===== src/rtl/tick_pkg.sv =====
// Shared encodings for the tic-tac-toe LED board: game states, cell marks,
// and the eight winning lines.
package tick_pkg;

  typedef enum logic [1:0] {
    PLAY  = 2'd0,
    CHECK = 2'd1,
    WIN   = 2'd2,
    DRAW  = 2'd3
  } state_t;

  localparam logic [1:0] CELL_EMPTY = 2'd0;
  localparam logic [1:0] CELL_X     = 2'd1;
  localparam logic [1:0] CELL_O     = 2'd2;

  typedef logic [8:0][1:0] board_t;

  localparam int WIN_LINES [8][3] = '{
    '{0, 1, 2}, '{3, 4, 5}, '{6, 7, 8},
    '{0, 3, 6}, '{1, 4, 7}, '{2, 5, 8},
    '{0, 4, 8}, '{2, 4, 6}
  };

  // Mask of every cell that sits on a line fully owned by mark m.
  function automatic logic [8:0] line_cells(input board_t b, input logic [1:0] m);
    logic [8:0] hit;
    hit = '0;
    for (int l = 0; l < 8; l++) begin
      if (b[WIN_LINES[l][0]] == m && b[WIN_LINES[l][1]] == m &&
          b[WIN_LINES[l][2]] == m) begin
        hit[WIN_LINES[l][0]] = 1'b1;
        hit[WIN_LINES[l][1]] = 1'b1;
        hit[WIN_LINES[l][2]] = 1'b1;
      end
    end
    return hit;
  endfunction

endpackage


===== src/rtl/btn_edge.sv =====
// Single-bit rising-edge detector: one-cycle pulse when a level input goes high.
module btn_edge (
  input  logic clk,
  input  logic reset,
  input  logic d,
  output logic pulse
);

  logic prev;

  always_ff @(posedge clk) begin
    if (reset) prev <= 1'b0;
    else       prev <= d;
  end

  assign pulse = d & ~prev;

endmodule


===== src/rtl/tick_board_ctrl.sv =====
// Tic-tac-toe game controller: button-driven cursor/placement, one-cycle win/draw
// check, and a registered 8x8 LED frame with blink overlays.
module tick_board_ctrl
  import tick_pkg::*;
#(
  parameter int BLINK_DIV = 4
) (
  input  logic        clk,
  input  logic        reset,
  input  logic        btn_next,
  input  logic        btn_place,
  input  logic        btn_new,
  output logic [63:0] frame,
  output logic        turn,
  output logic [1:0]  game_state,
  output logic [1:0]  winner
);

  localparam int CW = $clog2(BLINK_DIV);

  logic p_next, p_place, p_new;

  btn_edge u_next  (.clk(clk), .reset(reset), .d(btn_next),  .pulse(p_next));
  btn_edge u_place (.clk(clk), .reset(reset), .d(btn_place), .pulse(p_place));
  btn_edge u_new   (.clk(clk), .reset(reset), .d(btn_new),   .pulse(p_new));

  state_t        state, state_n;
  board_t        cells, cells_n;
  logic [3:0]    cursor, cursor_n;
  logic          turn_n;
  logic [1:0]    winner_n;
  logic [CW-1:0] blink_cnt;
  logic          blink;
  logic [1:0]    mover;
  logic [8:0]    mover_mask;
  logic          full;
  logic [63:0]   img;
  logic          on4, diag;

  // turn only changes on a non-winning CHECK, so in WIN the mover is the winner
  assign mover      = turn ? CELL_O : CELL_X;
  assign mover_mask = line_cells(cells, mover);

  always_comb begin
    full = 1'b1;
    for (int k = 0; k < 9; k++)
      if (cells[k] == CELL_EMPTY) full = 1'b0;
  end

  always_ff @(posedge clk) begin
    if (reset) begin
      state     <= PLAY;
      cells     <= '0;
      cursor    <= '0;
      turn      <= 1'b0;
      winner    <= '0;
      blink_cnt <= '0;
      blink     <= 1'b0;
      frame     <= '0;
    end else begin
      state  <= state_n;
      cells  <= cells_n;
      cursor <= cursor_n;
      turn   <= turn_n;
      winner <= winner_n;
      frame  <= img;
      if (blink_cnt == CW'(BLINK_DIV - 1)) begin
        blink_cnt <= '0;
        blink     <= ~blink;
      end else begin
        blink_cnt <= blink_cnt + 1'b1;
      end
    end
  end

  always_comb begin
    state_n  = state;
    cells_n  = cells;
    cursor_n = cursor;
    turn_n   = turn;
    winner_n = winner;
    if (p_new) begin
      state_n  = PLAY;
      cells_n  = '0;
      cursor_n = '0;
      turn_n   = 1'b0;
      winner_n = '0;
    end else begin
      case (state)
        PLAY: begin
          // a place pulse swallows a simultaneous next even when the cell is taken
          if (p_place) begin
            if (cells[cursor] == CELL_EMPTY) begin
              cells_n[cursor] = mover;
              state_n         = CHECK;
            end
          end else if (p_next) begin
            cursor_n = (cursor == 4'd8) ? 4'd0 : cursor + 4'd1;
          end
        end
        CHECK: begin
          if (|mover_mask) begin
            state_n  = WIN;
            winner_n = mover;
          end else if (full) begin
            state_n = DRAW;
          end else begin
            state_n = PLAY;
            turn_n  = ~turn;
          end
        end
        default: ;
      endcase
    end
  end

  // Cell k occupies a 2x2 pixel block at row 3*(k/3), col 3*(k%3).
  always_comb begin
    img  = '0;
    on4  = 1'b0;
    diag = 1'b0;
    for (int k = 0; k < 9; k++) begin
      int base;
      base = 24 * (k / 3) + 3 * (k % 3);
      on4  = (cells[k] == CELL_X);
      diag = (cells[k] == CELL_X) || (cells[k] == CELL_O);
      if ((state == PLAY || state == CHECK) && blink && cursor == 4'(k)) begin
        on4  = 1'b1;
        diag = 1'b1;
      end
      if (state == WIN && blink && mover_mask[k]) begin
        on4  = 1'b0;
        diag = 1'b0;
      end
      img[base]     = diag;
      img[base + 1] = on4;
      img[base + 8] = on4;
      img[base + 9] = diag;
    end
  end

  assign game_state = state;

endmodule

===== config.mk =====
export PLATFORM = ihp-sg13g2
export DESIGN_NAME = tick_board_ctrl
export DESIGN_NICKNAME = d
export VERILOG_FILES = /design/src/rtl/tick_pkg.sv /design/src/rtl/btn_edge.sv /design/src/rtl/tick_board_ctrl.sv
export SDC_FILE = /design/constraint.sdc
export NUM_CORES = 1
export LEC_CHECK = 0
export ABC_CLOCK_PERIOD_IN_PS = 3600
export BUFFER_PORTS_ARGS = -buffer_cell sg13g2_buf_1
export CORE_ASPECT_RATIO = 0.8
export CORE_MARGIN = 35
export CORE_UTILIZATION = 55
export CTS_CLUSTER_SIZE = 8
export DETAILED_ROUTE_END_ITERATION = 8
export PLACE_DENSITY = 0.91
export SLEW_MARGIN = 20
export SYNTH_ARGS = -nofsm -noshare
export SYNTH_HDL_FRONTEND = slang
export SYNTH_SLANG_ARGS = --single-unit

===== constraint.sdc =====
create_clock -name clk -period 3.6 [get_ports clk]
set_clock_uncertainty 0.1 [all_clocks]
set_input_delay 1.08 -clock clk [delete_from_list [all_inputs] [get_ports clk]]
set_output_delay 1.08 -clock clk [all_outputs]
set_load 0.01 [all_outputs]

==> impl_summary.log <==
INFO  metric outcome = complete, no violations
INFO  metric worst_path_dominant_cell_family = simple AND/OR/NAND/NOR gates
INFO  metric die_y = between 150 and 200 microns
INFO  metric finalSetupViolCount = 0
INFO  metric layout-drive-gt1-share = 3.14%
INFO  metric numCtsBuffers = 9
INFO  metric drt_iter0_drc = 175
INFO  metric hold_buffers = 0
INFO  metric area_growth = 12.8%
INFO  metric design.final.nets = about 450
INFO  metric synth_cells = 356
INFO  metric worstSetupPathType = input port to register
INFO  metric max_cap_violations = 0
INFO  metric sequential_fraction_of_the_synthesis_area = a little under half
INFO  metric post_synthesis_average_cell_area = 14.7 sq um
INFO  metric design_area = 5910 sq um
INFO  metric detailedRoute.firstPassIterationCount = 4
INFO  metric place_congestion = 0.534
INFO  metric synth_cell_type_count = 30
INFO  metric dpl_cell_area = ~5800 sq um
INFO  metric final-hold-violation-count = 0
INFO  metric synth_largest_type_area_fraction = between 40% and 50%
INFO  metric grt_pass1_vias = between 2000 and 2500
INFO  metric worstPathCellList = buf_1 > nor2b_1 > nand3_1 > a221oi_1 > nand2_1 > nor2_2 > a21oi_1 > nor2_1
INFO  metric routedWlPerCell = about 26 microns
INFO  metric dpl.hpwl = just under 10000 microns
INFO  metric cp.required = between 3 and 4 ns
INFO  metric clk_root_buffer_cell = buf_4
INFO  metric worst_ir_drop_on_vdd = just under 2 mV
INFO  metric hold_start = blink_cnt[0]$_SDFF_PP0_
INFO  metric power.leakage = around 220 nW
INFO  metric tritoncts = done
INFO  metric core-area = approximately 9100 sq um
INFO  metric grt_overflow = 0
INFO  metric timing.setup.tns = 0 ns
INFO  metric dr_total_vias = 2559
INFO  metric skew_pair_late_insertion_delay = 0.24 ns
INFO  metric synth-seq-cells = 51
INFO  metric tap-cell-count = 0
INFO  metric total_count_of_max_transition_violations_in_the_final_report = 0
INFO  metric grt_first_pass_wirelength = between 15000 and 20000 microns
INFO  metric min-delay-path-class = register to register
INFO  metric max-clock-path-buffers = 2
INFO  metric io_pins = 74
INFO  metric worst_slew_margin_rel = 80.8%
INFO  metric critical_path_arrival = 2.18 ns
INFO  metric cp_num_buf_inv = 1
INFO  metric grt_max_degree = 9
INFO  metric h-tree-depth = 3
INFO  metric cp_slowest_stage_delay = around 0.24 ns
INFO  metric final.min_clock_period = 2.17 ns
INFO  metric antenna_left = 0
INFO  metric wirelength = between 10000 and 15000 microns
INFO  metric critPathMaxFanout = 4
INFO  metric powerDensity = 177 nW/um^2
INFO  metric dieWidth = around 180 microns
INFO  metric worstMarginPinSlew = about 0.48 ns
INFO  metric cp-end-kind = register
INFO  metric rsz0062_at_grt = false
INFO  metric critical_path.slowest_cell = a221oi_1
INFO  metric dieArea = between 20000 and 30000 sq um
INFO  metric synthDominantAreaCellType = dfrbpq_1
INFO  metric synth_area = around 5200 sq um
INFO  metric highest_clock_rate = between 0.4 and 0.5 GHz
INFO  metric postCtsSetupRepairBufs = 0
INFO  metric timing.final.crit_share = 60.2%
INFO  metric drc = 0
INFO  metric regToRegStartpoint = turn$_SDFFE_PP0P_
INFO  metric warning_count_from_the_yosys_run = 1
INFO  metric cts_resized = 0
INFO  metric viasPerCell = approximately 5.7
INFO  metric yosys-top-cells-area = dfrbpq_1, buf_1, a21oi_1
INFO  metric clock_sinks = 51
INFO  metric clk_pin_slew = around 0.050 ns
INFO  metric antenna_found_initial = 0
INFO  metric io_buffer_count = 45
INFO  metric drv_fanout = 0
INFO  metric crit_path_start_kind = input port
INFO  metric global_route_usage_over_all_layers = under 10%
INFO  metric start_util = between 50% and 60%
INFO  metric rows = 22
INFO  metric worstSetupStartpoint = btn_place
INFO  metric ant_diodes = 0
-- logic make-up after synthesis --
group	share of synthesized area [%]
buffers and inverters	9.34
XOR/XNOR	2.49
other	0.277
AO/OA/AOI/OAI	11.2
AND/OR/NAND/NOR	27.3
multiplexers	1.76
flip-flops	47.6
-- path summary, 6_finish.rpt --
path,endpoint,slack [ns],cells after the start
min reg2reg,blink_cnt[0]$_SDFF_PP0_,0.18,1
min,blink_cnt[0]$_SDFF_PP0_,0.18,1
max reg2reg,turn$_SDFFE_PP0P_,1.67,9
max,cells[12]$_SDFFE_PP0P_,1.43,8
-- per-stage QoR --
step	hold WS (ns)	util, %	std cells	setup WS, ns	power [mW]
2_1_floorplan	0.151	-	433	1.57	0.830
3_3_place_gp	0.160	63.5	432	1.33	0.835
3_5_place_dp	0.172	63.5	432	1.25	0.837
4_1_cts	0.184	65.3	446	1.49	1.05
5_1_grt	0.204	65.3	446	1.38	1.08
6_report	0.182	65.3	446	1.43	1.05
-- layout make-up --
cell class	instances	area, sq um
inverter	8	43.5
multi-input combinational	239	2240
clock buffer	9	131
fill	484	3150
sequential	51	2500
clock inverter	5	27.2
tie	79	573
timing repair buffer	55	399
-- worst reg2reg max path, stage by stage (launching register included) --
cell and delay [ns]:
dfrbpq_1 0.25, buf_1 0.19, buf_1 0.17, nor2_1 0.08
nand3_1 0.07, nand4_1 0.12, a221oi_1 0.25, nand3_1 0.25
nor4_2 0.15, mux2_1 0.19
-- layout by cell type (no fill, tap or decap), types with 9 or more instances in the layout --
cell | Yosys | final
nand2b_1 | 11 | 11
nand2_1 | 30 | 30
inv_1 | 8 | 13
nor3_1 | 9 | 9
nor2b_1 | 16 | 16
buf_1 | 53 | 55
dfrbpq_1 | 51 | 51
a21oi_1 | 41 | 41
nor2_1 | 43 | 43
buf_4 | 1 | 9
tiehi | 1 | 51
tielo | 1 | 28
o21ai_1 | 10 | 10
or2_1 | 12 | 12
nand3_1 | 16 | 16
-- sequential cells by signal, summed over array words and instances (netlist names) --
register,count
cursor,4
game_state,2
u_new.prev,1
u_next.prev,1
frame,18
blink_cnt,2
winner,2
u_place.prev,1
turn,1
blink,1
cells,18
-- Yosys cell counts (all sizes together) --
library cell,number
buf,56
dfrbpq,51
nor2,47
a21oi,41
nand2,30
nand3,16
nor2b,16
or2,12
nand2b,11
o21ai,10
nor3,9
inv,8
and2,7
xnor2,7
nand3b,6
a22oi,4
nand4,4
nor4,4
a21o,3
a221oi,3
and3,3
mux2,3
xor2,2
mux4,1
tiehi,1
tielo,1
-- layer usage --
layer / wire, microns / up-vias / GRT usage, %
Metal1: - / 1291 / -
Metal3: 4670 / 129 / 8.02
Metal5: 18 / - / 0
Metal2: 6130 / 1136 / 14.4
Metal4: 687 / 3 / 0.0317
-- report_power, final --
part           total [mW]  internal, mW  switching (mW)
Combinational      0.0532        0.0134          0.0397
Sequential          0.777         0.773         0.00367
Clock               0.219        0.0963           0.123
No activity file was read; power rests on OpenSTA's default activity.
